**config.mk**
```make
export PLATFORM = asap7
export DESIGN_NAME = llc_input_scheduler_flat
export DESIGN_NICKNAME = d
export VERILOG_FILES = /design/src/rtl/llc_input_scheduler_pkg.sv /design/src/rtl/llc_input_scheduler_if.sv /design/src/rtl/llc_decision_fifo.sv /design/src/rtl/llc_input_scheduler.sv /design/src/flat_wrapper.sv
export SDC_FILE = /design/constraint.sdc
export NUM_CORES = 1
export LEC_CHECK = 0
export ABC_CLOCK_PERIOD_IN_PS = 500
export BUFFER_PORTS_ARGS = -buffer_cell BUFx2_ASAP7_75t_R
export CAP_MARGIN = 10
export CORE_ASPECT_RATIO = 1.25
export CORE_MARGIN = 1
export CORE_UTILIZATION = 45
export CORNER = BC
export DETAILED_ROUTE_END_ITERATION = 8
export PLACE_DENSITY = 0.69
export SYNTH_ARGS = -nofsm -noshare
export SYNTH_HDL_FRONTEND = slang
export SYNTH_SLANG_ARGS = --single-unit
```
**constraint.sdc**
```tcl
# times in ps, capacitances in fF
create_clock -name clk -period 500 [get_ports clk]
set_input_delay 25 -clock clk [delete_from_list [all_inputs] [get_ports clk]]
set_output_delay 25 -clock clk [all_outputs]
set_load 1 [all_outputs]
```
**src/rtl/llc_input_scheduler_pkg.sv**
```systemverilog
// Shared types and address geometry for the LLC input scheduler.
// Line address splits into {tag, set}; queue entries record the winning source.
package llc_input_scheduler_pkg;

    localparam int LLC_SET_BITS   = 8;
    localparam int LLC_TAG_BITS   = 8;
    localparam int LINE_ADDR_BITS = LLC_TAG_BITS + LLC_SET_BITS;
    localparam int CH_ID_BITS     = 3;

    typedef logic [LINE_ADDR_BITS-1:0] line_addr_t;

    typedef struct packed {
        logic                  is_resume;
        logic [CH_ID_BITS-1:0] ch;
        line_addr_t            addr;
    } sched_entry_t;

    function automatic logic [LLC_SET_BITS-1:0] addr_set(
        input line_addr_t a
    );
        return a[LLC_SET_BITS-1:0];
    endfunction

    function automatic logic [LLC_TAG_BITS-1:0] addr_tag(
        input line_addr_t a
    );
        return a[LINE_ADDR_BITS-1:LLC_SET_BITS];
    endfunction

endpackage

```
**src/rtl/llc_input_scheduler_if.sv**
```systemverilog
// Request-side bundle between the input channels and the scheduler.
// Requesters drive valid/stall/addr; the scheduler answers with get pulses.
interface llc_input_scheduler_if #(
    parameter int NUM_CH = 4
);
    import llc_input_scheduler_pkg::*;

    logic [NUM_CH-1:0] ch_valid;
    logic [NUM_CH-1:0] ch_stall;
    line_addr_t [NUM_CH-1:0] ch_addr;
    logic [NUM_CH-1:0] ch_get;
    logic              resume_valid;
    line_addr_t        resume_addr;
    logic              resume_get;

    modport master (
        output ch_valid,
        output ch_stall,
        output ch_addr,
        output resume_valid,
        output resume_addr,
        input  ch_get,
        input  resume_get
    );

    modport slave (
        input  ch_valid,
        input  ch_stall,
        input  ch_addr,
        input  resume_valid,
        input  resume_addr,
        output ch_get,
        output resume_get
    );

endinterface

```
**src/rtl/llc_decision_fifo.sv**
```systemverilog
// Circular decision queue; the head is only visible once written,
// so a push into an empty queue cannot be popped in the same cycle.
module llc_decision_fifo
    import llc_input_scheduler_pkg::*;
#(
    parameter int  QDEPTH  = 4,
    parameter type entry_t = sched_entry_t
) (
    input  logic   clk,
    input  logic   rst,
    input  logic   push,
    input  logic   pop,
    input  entry_t push_data,
    output entry_t head,
    output logic   full,
    output logic   empty
);

    localparam int PW = $clog2(QDEPTH);

    entry_t        mem [QDEPTH];
    logic [PW-1:0] wr_ptr;
    logic [PW-1:0] rd_ptr;
    logic [PW:0]   count;
    logic          do_push;
    logic          do_pop;

    assign do_pop  = pop && !empty;
    assign do_push = push && (!full || do_pop);
    assign full    = (count == (PW+1)'(QDEPTH));
    assign empty   = (count == '0);
    assign head    = mem[rd_ptr];

    always_ff @(posedge clk or negedge rst) begin
        if (!rst) begin
            wr_ptr <= '0;
            rd_ptr <= '0;
            count  <= '0;
        end else begin
            if (do_push) wr_ptr <= wr_ptr + 1'b1;
            if (do_pop)  rd_ptr <= rd_ptr + 1'b1;
            unique case ({do_push, do_pop})
                2'b10:   count <= count + 1'b1;
                2'b01:   count <= count - 1'b1;
                default: count <= count;
            endcase
        end
    end

    always_ff @(posedge clk) begin
        if (do_push) mem[wr_ptr] <= push_data;
    end

endmodule

```
**src/rtl/llc_input_scheduler.sv**
```systemverilog
// Picks one request per cycle (resume, then ch0, then fixed/RR among the rest),
// queues the decision and presents the popped head as registered set/tag.
module llc_input_scheduler
    import llc_input_scheduler_pkg::*;
#(
    parameter int NUM_CH = 4,
    parameter int QDEPTH = 4,
    parameter int RR_EN  = 0,
    parameter int RSP_CH = 1
) (
    input  logic                        clk,
    input  logic                        rst,
    llc_input_scheduler_if.slave        req,
    input  logic                        decode_en,
    input  logic                        rd_set_en,
    input  logic [LLC_SET_BITS-1:0]     stalled_set,
    input  logic [LLC_TAG_BITS-1:0]     stalled_tag,
    input  logic                        req_stall,
    output logic                        out_valid,
    output logic                        out_is_resume,
    output logic [$clog2(NUM_CH)-1:0]   out_ch,
    output logic [LLC_SET_BITS-1:0]     out_set,
    output logic [LLC_TAG_BITS-1:0]     out_tag,
    output logic [LLC_SET_BITS-1:0]     set_next,
    output logic                        clr_req_stall,
    output logic                        idle,
    output logic                        q_full,
    output logic                        q_empty
);

    localparam int CW = $clog2(NUM_CH);

    logic [NUM_CH-1:0] elig;
    logic [CW-1:0]     rr_ptr;
    logic [CW-1:0]     rr_win;
    logic [CW-1:0]     fp_win;
    logic [CW-1:0]     win_ch;
    logic              any_src;
    logic              push_ok;
    logic              grant;
    logic              pop;
    int                rr_i;
    sched_entry_t      push_e;
    sched_entry_t      head;

    assign elig    = req.ch_valid & ~req.ch_stall;
    assign any_src = req.resume_valid || (|elig);
    assign push_ok = !q_full || rd_set_en;
    assign grant   = rst && decode_en && push_ok && any_src;
    assign pop     = rd_set_en && !q_empty;

    // Descending scans: the last hit written is the highest-priority one.
    always_comb begin
        fp_win = '0;
        rr_win = '0;
        rr_i   = 0;
        for (int i = NUM_CH - 1; i >= 1; i--) begin
            if (elig[i]) fp_win = CW'(i);
        end
        for (int k = NUM_CH - 2; k >= 0; k--) begin
            rr_i = 1 + ((int'(rr_ptr) - 1 + k) % (NUM_CH - 1));
            if (elig[rr_i]) rr_win = CW'(rr_i);
        end
    end

    always_comb begin
        win_ch = '0;
        if (!elig[0]) win_ch = (RR_EN != 0) ? rr_win : fp_win;
    end

    always_comb begin
        req.ch_get = '0;
        if (grant && !req.resume_valid) req.ch_get[win_ch] = 1'b1;
    end

    assign req.resume_get = grant && req.resume_valid;

    always_comb begin
        push_e.is_resume = req.resume_valid;
        push_e.ch        = '0;
        push_e.addr      = req.resume_addr;
        if (!req.resume_valid) begin
            push_e.ch   = CH_ID_BITS'(win_ch);
            push_e.addr = req.ch_addr[win_ch];
        end
    end

    always_ff @(posedge clk or negedge rst) begin
        if (!rst) begin
            rr_ptr <= CW'(1);
        end else if (RR_EN != 0 && grant && !req.resume_valid
                     && !elig[0]) begin
            rr_ptr <= (win_ch == CW'(NUM_CH - 1)) ? CW'(1)
                                                  : win_ch + 1'b1;
        end
    end

    always_ff @(posedge clk or negedge rst) begin
        if (!rst) begin
            idle <= 1'b0;
        end else if (decode_en && !any_src) begin
            idle <= 1'b1;
        end else if (grant) begin
            idle <= 1'b0;
        end
    end

    llc_decision_fifo #(
        .QDEPTH  (QDEPTH),
        .entry_t (sched_entry_t)
    ) u_fifo (
        .clk       (clk),
        .rst       (rst),
        .push      (grant),
        .pop       (rd_set_en),
        .push_data (push_e),
        .head      (head),
        .full      (q_full),
        .empty     (q_empty)
    );

    always_ff @(posedge clk or negedge rst) begin
        if (!rst) begin
            out_valid     <= 1'b0;
            out_is_resume <= 1'b0;
            out_ch        <= '0;
            out_set       <= '0;
            out_tag       <= '0;
        end else if (rd_set_en) begin
            out_valid <= !q_empty;
            if (!q_empty) begin
                out_is_resume <= head.is_resume;
                out_ch        <= head.ch[CW-1:0];
                out_set       <= addr_set(head.addr);
                out_tag       <= addr_tag(head.addr);
            end
        end
    end

    assign set_next = addr_set(head.addr);

    assign clr_req_stall = pop && req_stall && !head.is_resume
                        && (head.ch == CH_ID_BITS'(RSP_CH))
                        && (addr_set(head.addr) == stalled_set)
                        && (addr_tag(head.addr) == stalled_tag);

endmodule

```
**src/flat_wrapper.sv**
```systemverilog
// flat-port wrapper written by rule: the top's interface ports become plain ports
module llc_input_scheduler_flat import llc_input_scheduler_pkg::*;
#(
    parameter int NUM_CH = 4,
    parameter int QDEPTH = 4,
    parameter int RR_EN  = 0,
    parameter int RSP_CH = 1
)
  (clk, rst, decode_en, rd_set_en, stalled_set, stalled_tag, req_stall, out_valid, out_is_resume, out_ch, out_set, out_tag, set_next, clr_req_stall, idle, q_full, q_empty, req_ch_valid, req_ch_stall, req_ch_addr, req_resume_valid, req_resume_addr, req_ch_get, req_resume_get);
  llc_input_scheduler_if #(.NUM_CH(NUM_CH)) req_i ();
  input  logic clk;
  input  logic rst;
  input  logic decode_en;
  input  logic rd_set_en;
  input  logic [LLC_SET_BITS-1:0] stalled_set;
  input  logic [LLC_TAG_BITS-1:0] stalled_tag;
  input  logic req_stall;
  output logic out_valid;
  output logic out_is_resume;
  output logic [$clog2(NUM_CH)-1:0] out_ch;
  output logic [LLC_SET_BITS-1:0] out_set;
  output logic [LLC_TAG_BITS-1:0] out_tag;
  output logic [LLC_SET_BITS-1:0] set_next;
  output logic clr_req_stall;
  output logic idle;
  output logic q_full;
  output logic q_empty;
  input wire logic [$bits(req_i.ch_valid)-1:0] req_ch_valid;
  input wire logic [$bits(req_i.ch_stall)-1:0] req_ch_stall;
  input wire logic [$bits(req_i.ch_addr)-1:0] req_ch_addr;
  input wire logic [$bits(req_i.resume_valid)-1:0] req_resume_valid;
  input wire logic [$bits(req_i.resume_addr)-1:0] req_resume_addr;
  output wire logic [$bits(req_i.ch_get)-1:0] req_ch_get;
  output wire logic [$bits(req_i.resume_get)-1:0] req_resume_get;
  assign req_i.ch_valid = req_ch_valid;
  assign req_i.ch_stall = req_ch_stall;
  assign req_i.ch_addr = req_ch_addr;
  assign req_i.resume_valid = req_resume_valid;
  assign req_i.resume_addr = req_resume_addr;
  assign req_ch_get = req_i.ch_get;
  assign req_resume_get = req_i.resume_get;
  llc_input_scheduler #(.NUM_CH(NUM_CH), .QDEPTH(QDEPTH), .RR_EN(RR_EN), .RSP_CH(RSP_CH)) u_core (.clk(clk), .rst(rst), .req(req_i), .decode_en(decode_en), .rd_set_en(rd_set_en), .stalled_set(stalled_set), .stalled_tag(stalled_tag), .req_stall(req_stall), .out_valid(out_valid), .out_is_resume(out_is_resume), .out_ch(out_ch), .out_set(out_set), .out_tag(out_tag), .set_next(set_next), .clr_req_stall(clr_req_stall), .idle(idle), .q_full(q_full), .q_empty(q_empty));
endmodule
```
==> impl_metrics.tcl, run 1 <==
set metrics [dict create \
    status "finished clean" \
    period_needed_ps 376 \
    start_kind "flop" \
    root_buffer "BUFx4" \
    hold_path_class "in -> async" \
    synth_comb_area_leader "compound AO/OA/AOI/OAI gates" \
    final.period_utilization_pct 75.3 \
    tritoncts_num_sinks 104 \
    cp_data_required_time_ps 475 \
    syn2layout_area_growth_pct 14.1 \
    viasPerCell 6.48 \
    dieWidth_um 14.8 \
    io_pins 147 \
    synth_compound_area_share_pct 28.4 \
    n_fill_cell 1085 \
    totalWireLength_um 1820 \
    diodes 0 \
    avgSynthCellArea_um2 0.127 \
    cp.arrival_ps 351 \
    grt_remaining_overflow 0 \
    numCtsBuffers 9 \
    yosys.area_share.simple_pct 23.9 \
    crit_fanout 25 \
    p_clk_share_pct 12.0 \
    dr.pass1.iters 4 \
    ctsHtreeMaxLevel 3 \
    ys_types 37 \
    cts_tree "built" \
    rsz0062_at_grt "false" \
    wl_m2_um 764 \
    clk_pin_slew_worst_paths_ps 23 \
    ir_drop_v 0.00441 \
    yosysSeqAreaShare_pct 35.8 \
    skew_ps 5.20 \
    start_util_pct 46.1 \
    synthesis.instances 720 \
    p_sw_share_pct 34.7 \
    max-cap-violations 0 \
    dp.cells 965 \
    clockBufferDepth 2 \
    drc_errors 0 \
    wl_m3_um 819 \
    grt_first_pass_wirelength_um 2870 \
    worst_slew_pin_slew_ps 155 \
    end_kind "output pin" \
    die_h_um 18.0 \
    synthXorXnorAreaFrac_pct 2.29 \
    synthAdderAreaFrac_pct 0 \
    ant_nets 0 \
    fin_nets 974 \
    grt_max_degree 35 \
    place_ws_ps 181 \
    first_global_vias 5816 \
    layout-drive-gt1-share_pct 46.8 \
    slew_violations 0 \
    wl_per_cell_um 1.85 \
    fin_cells 985 \
    dpl_cell_area_um2 102 \
    drtIter0Drc 143 \
    setup_violations 0 \
    tns_ps 0 \
    hold_viol 0 \
    grt_usage_pct 8.40 \
    power.internal_mw 1.25 \
    core_area_um2 199 \
    floorplan.rows 58 \
    slew-limit-headroom_pct 51.5 \
    synth.cell_area_um2 91.7 \
    io_buffers 146 \
    m4_wirelength_um 187 \
    p_leak_nw 61.5 \
    design_area_um2 105 \
    fin_util_pct 52.6 \
    seqPwrFrac_pct 38.0 \
    hold_ws_ps 4.93 \
    switching_power_uw 665 \
    clock_latency_ps 51 \
    finalPower_mw 1.92 \
    dieArea_um2 265 \
    crit_type "reg -> out" \
    clock.fmax_mhz 2660 \
    vias 6387 \
    ys_seq_elements 104 \
    dp_hpwl_um 1430 \
    p_per_area_mw_per_mm2 18300 \
    gp_congestion 0.553 \
    comb_power_share_pct 50.0 \
    ys_warn_count 1 \
    setup_slack_ps 124 \
    cts_resized 0 \
]
cells in the mapped netlist:
library cell / count / area [um2]
OA31x2: 17 / 3.72
OA21x2: 77 / 7.86
AND4x1: 5 / 0.510
AO221x1: 1 / 0.146
OR4x1: 1 / 0.102
DFFASRHQNx1: 28 / 10.6
OR2x2: 27 / 2.36
AND5x1: 1 / 0.117
AO22x1: 1 / 0.131
AOI22x1: 2 / 0.292
TIEHIx1: 1 / 0.0437
OR3x1: 19 / 1.66
OAI21x1: 17 / 1.98
NAND2x2: 1 / 0.146
XOR2x2: 1 / 0.160
AO21x2: 2 / 0.204
NOR3x1: 2 / 0.321
BUFx3: 10 / 0.875
DFFHQNx1: 76 / 22.2
INVx1: 69 / 3.02
BUFx2: 29 / 2.11
INVx2: 2 / 0.117
OR5x1: 1 / 0.117
XNOR2x2: 11 / 1.76
NAND2x1: 73 / 6.39
XNOR2x1: 1 / 0.175
AND4x2: 1 / 0.117
AO21x1: 76 / 6.65
BUFx6f: 4 / 0.583
NOR2x1: 48 / 4.20
AOI221x1: 2 / 0.408
AND3x1: 8 / 0.700
OA211x2: 35 / 4.08
AND2x2: 59 / 5.16
AOI21x1: 3 / 0.350
AO211x2: 1 / 0.233
BUFx12f: 8 / 2.10
critical path: stages, from the launching register on:
cell and delay [ps]:
DFFASRHQNx1 107, BUFx3 44, NAND2x1 8, OA211x2 30, OR3x1 24, AOI22x1 10, AND5x1 30, AND4x2 26
BUFx2 14
per-layer routing:
metal	vias to the layer above	GRT usage [%]	part of all wire (%)
M5	0	2.18	2.9
M1	2643	-	-
M2	3383	20.2	42
M6	0	0	0
M7	-	0	0
M3	311	15.7	45
M4	50	3.33	10
kinds of logic after synthesis:
| logic type | Yosys count |
|---|---|
| and+or+nand+nor | 246 |
| AOI/OAI and AO/OA | 234 |
| buffers and inverters | 122 |
| DFF | 104 |
| xor gates and xnor gates | 13 |
| other | 1 |
cell type report:
type | count | area, um2 | share of cell area (%)
Timing Repair Buffer | 157 | 11.6 | 11.1
Tie cell | 28 | 1.22 | 1.17
Sequential cell | 104 | 32.8 | 31.3
Inverter | 71 | 3.13 | 3.00
Multi-Input combinational cell | 493 | 50.1 | 47.9
Clock buffer | 13 | 2.10 | 2.01
Tap cell | 116 | 3.38 | 3.23
Clock inverter | 3 | 0.321 | 0.307
layout by cell type, fill, tap and decap left out, types with 2 or more instances in the layout:
| cell | instances |
|---|---|
| AND4x1 | 5 |
| NAND2x1 | 73 |
| AO21x2 | 2 |
| BUFx2 | 151 |
| AO21x1 | 76 |
| OR2x2 | 27 |
| NOR3x1 | 2 |
| OAI21x1 | 17 |
| AND2x2 | 59 |
| AND3x1 | 8 |
| DFFHQNx1 | 76 |
| XNOR2x2 | 11 |
| DFFASRHQNx1 | 28 |
| NOR2x1 | 48 |
| TIEHIx1 | 28 |
| INVx2 | 2 |
| BUFx3 | 6 |
| OA211x2 | 35 |
| AOI21x1 | 3 |
| BUFx4 | 9 |
| INVx1 | 69 |
| OA31x2 | 17 |
| OR3x1 | 19 |
| AOI22x1 | 2 |
| OA21x2 | 77 |
| AOI221x1 | 2 |
| INVx5 | 2 |
| BUFx24 | 2 |
power groups by stage:
stage | logic, mW | clock network, mW | registers, mW
after global routing | 1.01 | 0.240 | 0.738
after floorplan | 0.898 | 0 | 0.719
after CTS | 0.964 | 0.231 | 0.728
after detailed placement | 0.960 | 0 | 0.741
final | 0.959 | 0.230 | 0.728
after global placement | 0.955 | 0 | 0.742
flip-flops by register name (all words and copies together) (netlist names):
signal / count
u_core.idle: 1
u_core.u_fifo.wr_ptr: 2
u_core.out_set: 8
u_core.u_fifo.mem: 76
u_core.out_tag: 8
u_core.out_ch: 2
u_core.u_fifo.count: 3
u_core.out_valid: 1
u_core.u_fifo.rd_ptr: 2
u_core.out_is_resume: 1
repair_timing:
item / CTS / global route
hold buffers: 4 / 0
endpoints found under the hold margin: 29 / 0
setup buffers: 0 / 0
worst paths after layout:
| check | start | end | slack [ps] | cells after the start |
|---|---|---|---|---|
| max in group asynchronous | rst | u_core.u_fifo.rd_ptr[0]$_DFFE_PN0P_ | 451 | 4 |
| hold / removal | rst | u_core.u_fifo.rd_ptr[1]$_DFFE_PN0P_ | 5 | 3 |
| min in group clk | decode_en | u_core.idle$_DFFE_PN0P_ | 9 | 4 |
| setup / recovery | u_core.u_fifo.rd_ptr[1]$_DFFE_PN0P_ | clr_req_stall | 124 | 8 |
| hold reg to reg | u_core.out_tag[6]$_DFFE_PN0P_ | u_core.out_tag[6]$_DFFE_PN0P_ | 41 | 1 |
| setup reg to reg | u_core.u_fifo.count[1]$_DFFE_PN0P_ | u_core.out_tag[6]$_DFFE_PN0P_ | 201 | 6 |
Power figures use the tool's default switching activity.
==> run 2, diff against run 1 <==
--- a/config.mk
+++ b/config.mk
@@ -5,7 +5,7 @@
 export SDC_FILE = /design/constraint.sdc
 export NUM_CORES = 1
 export LEC_CHECK = 0
-export ABC_CLOCK_PERIOD_IN_PS = 500
+export ABC_CLOCK_PERIOD_IN_PS = 370
 export BUFFER_PORTS_ARGS = -buffer_cell BUFx2_ASAP7_75t_R
 export CAP_MARGIN = 10
 export CORE_ASPECT_RATIO = 1.25
==> constraint.sdc (replaced) <==
# times in ps, capacitances in fF
create_clock -name clk -period 370 [get_ports clk]
set_input_delay 18.5 -clock clk [delete_from_list [all_inputs] [get_ports clk]]
set_output_delay 18.5 -clock clk [all_outputs]
set_load 1 [all_outputs]
==> impl_metrics.tcl, run 2 (synthesis results as in run 1) <==
set metrics [dict create \
    multi_input_area_um2 50.1 \
    clk_pin_slew_worst_paths_ps 24 \
    clockBufferDepth 2 \
    fin_nets 976 \
    dp.cells 967 \
    n_fill_cell 1085 \
    largest_registers "u_core.u_fifo.mem x76, u_core.out_set x8, u_core.out_tag x8" \
    top_register "u_core.u_fifo.mem" \
    viasPerCell 6.33 \
    use_m3_pct 15.6 \
    setup_slack_ps 47.5 \
    final_cell_mix "BUFx2 (150), OA21x2 (77), AO21x1 (76), DFFHQNx1 (76), NAND2x1 (73)" \
    dp_hpwl_um 1360 \
    end_kind "output pin" \
    grt.busiest_layer "M2" \
    rsz0062_at_grt "false" \
    ant_nets 0 \
    setup_violations 0 \
    post-cts-setup-buffer-count 0 \
    cp_data_required_time_ps 352 \
    skew_ps 4.49 \
    drtIter0Drc 102 \
    start_kind "flop" \
    grt_usage_pct 8.36 \
    worst_slew_pin_slew_ps 104 \
    hold_ws_ps 2.69 \
    cts_resized 0 \
    dr.pass1.iters 2 \
    m2_usage_pct 19.9 \
    m4_usage_pct 3.59 \
    cts_tree "built" \
    crit_fanout 72 \
    status "finished clean" \
    clock.fmax_mhz 3100 \
    largest_register_ffs 76 \
    ir_drop_v 0.00599 \
    dpl_cell_area_um2 102 \
    numCtsBuffers 9 \
    final_common_cell "BUFx2" \
    io_pins 147 \
    period_needed_ps 323 \
    slew-limit-headroom_pct 67.6 \
    wl_per_cell_um 1.79 \
    path_cells "BUFx6f -> INVx2 -> AO21x1 -> XNOR2x2 -> AOI221x1 -> AND4x1 -> AND4x2 -> BUFx2" \
    vias 6244 \
    first_global_vias 5988 \
    floorplan.rows 58 \
    root_buffer "BUFx4" \
    cp.arrival_ps 304 \
    hold_buffers 3 \
    grt_remaining_overflow 0 \
    dieWidth_um 14.8 \
    grt_max_degree 73 \
    grt_first_pass_wirelength_um 2880 \
    diodes 0 \
    worst_path_max_delay_cell "DFFASRHQNx1" \
    core_area_um2 199 \
    tritoncts_num_sinks 104 \
    path_delay_family "buffers and inverters" \
    hold_viol 0 \
    syn2layout_area_growth_pct 14.2 \
    dieArea_um2 265 \
    tns_ps 0 \
    design_area_um2 105 \
    die_h_um 18.0 \
    fin_cells 987 \
    crit_type "reg -> out" \
    place_ws_ps 105 \
    totalWireLength_um 1770 \
    r2r_slack_ps 106 \
    p_per_area_mw_per_mm2 24500 \
    max_stage_delay_ps 45 \
    drc_errors 0 \
    seqCellArea_um2 32.8 \
    layout-drive-gt1-share_pct 47.0 \
    hold_path_class "in -> reg" \
    gp_congestion 0.536 \
    timing.critical_path.buf_inv 3 \
    max-cap-violations 0 \
    start_util_pct 46.1 \
    ctsHtreeMaxLevel 3 \
    final.period_utilization_pct 87.2 \
    clock_latency_ps 50 \
    io_buffers 146 \
    p_leak_nw 61.6 \
    slew_violations 0 \
]
run 2: cell count changes in the layout (fill, tap and decap cells not counted), sizes merged:
cell  delta
BUF      +3
INV      -1
run 2: stage by stage:
| step | total power [mW] | utilization, % |
|---|---|---|
| finish | 2.57 | 52.7 |
| global route | 2.66 | 52.7 |
| CTS | 2.58 | 52.7 |
| detailed placement | 2.29 | 51.4 |
| global placement | 2.28 | 51.4 |
| floorplan | 2.19 | - |
run 2: path summary, 6_finish.rpt:
kind                                                     end                                 from  depth (start not counted)
setup / recovery                               clr_req_stall  u_core.u_fifo.rd_ptr[1]$_DFFE_PN0P_                          8
hold / removal                       u_core.idle$_DFFE_PN0P_                            decode_en                          4
setup reg to reg           u_core.u_fifo.mem[3][6]$_DFFE_PP_   u_core.u_fifo.count[0]$_DFFE_PN0P_                          7
hold reg to reg                u_core.out_tag[6]$_DFFE_PN0P_        u_core.out_tag[6]$_DFFE_PN0P_                          1
max in group asynchronous      u_core.out_set[2]$_DFFE_PN0P_                                  rst                          5
min in group asynchronous            u_core.idle$_DFFE_PN0P_                                  rst                          5
run 2: layout make-up:
cell class                      count  area share, %
Inverter                           71           2.99
Tie cell                           28           1.17
Multi-Input combinational cell    493           47.8
Clock inverter                      2          0.167
Clock buffer                       14           2.03
Sequential cell                   104           31.3
Timing Repair Buffer              159           11.3
Tap cell                          116           3.23
run 2: metal layers:
metal / up-vias / wire length, um / part of all wire (%)
M7: - / 0 / 0
M6: 0 / 0 / 0
M5: 0 / 47 / 2.7
M4: 51 / 191 / 11
M3: 300 / 788 / 45
M2: 3245 / 738 / 42
M1: 2648 / - / -
run 2: report_power, final:
group | leakage [nW] | internal [mW] | switching (mW)
clock network | 1.98 | 0.153 | 0.146
logic | 44.9 | 0.725 | 0.582
registers | 14.7 | 0.805 | 0.158
total | 61.6 | 1.68 | 0.885
run 2: tightest hold or removal path: cells and delay by family:
family / cells / cell delay, ps
buffers and inverters: 2 / 23
AO/OA/AOI/OAI: 1 / 16
AND/OR/NAND/NOR: 1 / 10
==> run 3, diff against run 2 <==
==> constraint.sdc (replaced) <==
# times in ps, capacitances in fF
create_clock -name clk -period 370 [get_ports clk]
set_input_delay 18.5 -clock clk [delete_from_list [all_inputs] [get_ports clk]]
set_output_delay 18.5 -clock clk [all_outputs]
set_load 10 [all_outputs]
==> impl_metrics.tcl, run 3 (synthesis results as in run 1) <==
set metrics [dict create \
    status "finished clean" \
    clock.fmax_mhz 3140 \
    drc_errors 0 \
    hold_ws_ps 4.18 \
    n_fill_cell 1083 \
    worst_slew_pin_slew_ps 99.1 \
    io_buffers 146 \
    hold_path_class "in -> async" \
    fin_util_pct 52.8 \
    diodes 0 \
    crit_type "reg -> out" \
    clockBufferDepth 2 \
    core_area_um2 199 \
    max_stage_delay_ps 49 \
    ant_nets 0 \
    cp_data_required_time_ps 352 \
    m4_wirelength_um 175 \
    grt_usage_pct 8.44 \
    final_common_cell "BUFx2" \
    grt_first_pass_wirelength_um 2900 \
    numCtsBuffers 9 \
    syn2layout_area_growth_pct 14.4 \
    io_pins 147 \
    skew_ps 3.46 \
    design_area_um2 105 \
    gp_congestion 0.553 \
    dp_hpwl_um 1400 \
    wl_per_cell_um 1.83 \
    tritoncts_num_sinks 104 \
    top_register "u_core.u_fifo.mem" \
    viasPerCell 6.33 \
    first_global_vias 5977 \
    slew_violations 0 \
    clk_pin_slew_worst_paths_ps 23 \
    grt_remaining_overflow 0 \
    max-cap-violations 0 \
    finalPower_mw 2.82 \
    largest_register_ffs 76 \
    cp.arrival_ps 300 \
    period_needed_ps 318 \
    wl_m2_um 763 \
    cts_tree "built" \
    floorplan.rows 58 \
    r2r_cells 7 \
    tns_ps 0 \
    start_kind "flop" \
    slew-limit-headroom_pct 69.0 \
    totalWireLength_um 1810 \
    clock_latency_ps 50 \
    timing.critical_path.buf_inv 2 \
    wl_m3_um 814 \
    dieWidth_um 14.8 \
    p_per_area_mw_per_mm2 26900 \
    crit_fanout 25 \
    grt_max_degree 49 \
    path_cells "BUFx3 -> OA211x2 -> OR3x1 -> AOI22x1 -> AND5x1 -> AND4x2 -> BUFx2" \
    post-cts-setup-buffer-count 0 \
    fin_nets 977 \
    hold_viol 0 \
    reg2reg_from "u_core.u_fifo.count[0]$_DFFE_PN0P_" \
    p_leak_nw 61.8 \
    end_kind "output pin" \
    root_buffer "BUFx4" \
    cts_resized 0 \
    dr.pass1.iters 4 \
    die_h_um 18.0 \
    rsz0062_at_grt "false" \
    final.period_utilization_pct 86.0 \
    drtIter0Drc 103 \
    setup_violations 0 \
    vias 6255 \
    ctsHtreeMaxLevel 3 \
    worst_path_max_delay_cell "DFFASRHQNx1" \
    ir_drop_v 0.00574 \
    dpl_cell_area_um2 102 \
    dieArea_um2 265 \
    largest_registers "u_core.u_fifo.mem x76, u_core.out_set x8, u_core.out_tag x8" \
    final_cell_mix "BUFx2 (149), OA21x2 (77), AO21x1 (76), DFFHQNx1 (76), NAND2x1 (73)" \
    layout-drive-gt1-share_pct 46.9 \
    start_util_pct 46.1 \
    r2r-end "u_core.u_fifo.mem[3][14]$_DFFE_PP_" \
    hold_buffers 3 \
    r2r_slack_ps 104 \
    path_delay_family "simple AND/OR/NAND/NOR gates" \
]
run 3: worst max-delay path by stage:
stage / from / end / slack, ps / cells after the start
2_1_floorplan: u_core.u_fifo.rd_ptr[0]$_DFFE_PN0P_ / clr_req_stall / 131 / 7
3_3_place_gp: u_core.u_fifo.count[0]$_DFFE_PN0P_ / u_core.u_fifo.mem[0][4]$_DFFE_PP_ / 111 / 7
3_5_place_dp: u_core.u_fifo.count[0]$_DFFE_PN0P_ / u_core.u_fifo.mem[0][5]$_DFFE_PP_ / 107 / 7
4_1_cts: u_core.u_fifo.rd_ptr[0]$_DFFE_PN0P_ / clr_req_stall / 53 / 7
5_1_grt: u_core.u_fifo.rd_ptr[0]$_DFFE_PN0P_ / clr_req_stall / 43 / 7
6_report: u_core.u_fifo.rd_ptr[0]$_DFFE_PN0P_ / clr_req_stall / 52 / 7
run 3: final cells by class:
cell class                 instances  area [um2]  share of cell area [%]
sequential                       104        32.8                    31.3
tap                              116        3.38                    3.23
clock inverter                     4       0.365                   0.348
inverter                          71        3.13                    2.99
timing repair buffer             160        12.0                    11.4
clock buffer                      12        1.91                    1.82
multi-input combinational        493        50.1                    47.7
tie                               28        1.22                    1.17
run 3: layer usage:
metal,up-vias,part of all wire [%],global-route usage (%)
M1,2650,-,-
M2,3272,42,19.9
M3,276,45,16.0
M4,57,9.7,3.39
M5,0,2.9,2.26
M6,0,0,0
M7,-,0,0
run 3: where the power goes:
part | switching (mW) | internal (mW) | total [mW]
Clock | 0.151 | 0.144 | 0.296
Sequential | 0.161 | 0.805 | 0.966
Combinational | 0.826 | 0.731 | 1.56
run 3: worst register-to-register path, stage by stage (launching register included):
cell and delay (ps):
DFFASRHQNx1 61, NAND2x2 21, OA31x2 29, OAI21x1 23, OR3x1 49, BUFx6f 32
NAND2x1 26, OA21x2 18
run 3: metrics by stage:
stage / worst slack [ps] / cells
2_1_floorplan: 131 / 747
3_3_place_gp: 111 / 969
4_1_cts: 53.3 / 988
5_1_grt: 43.2 / 988
3_5_place_dp: 107 / 969
6_report: 51.7 / 988
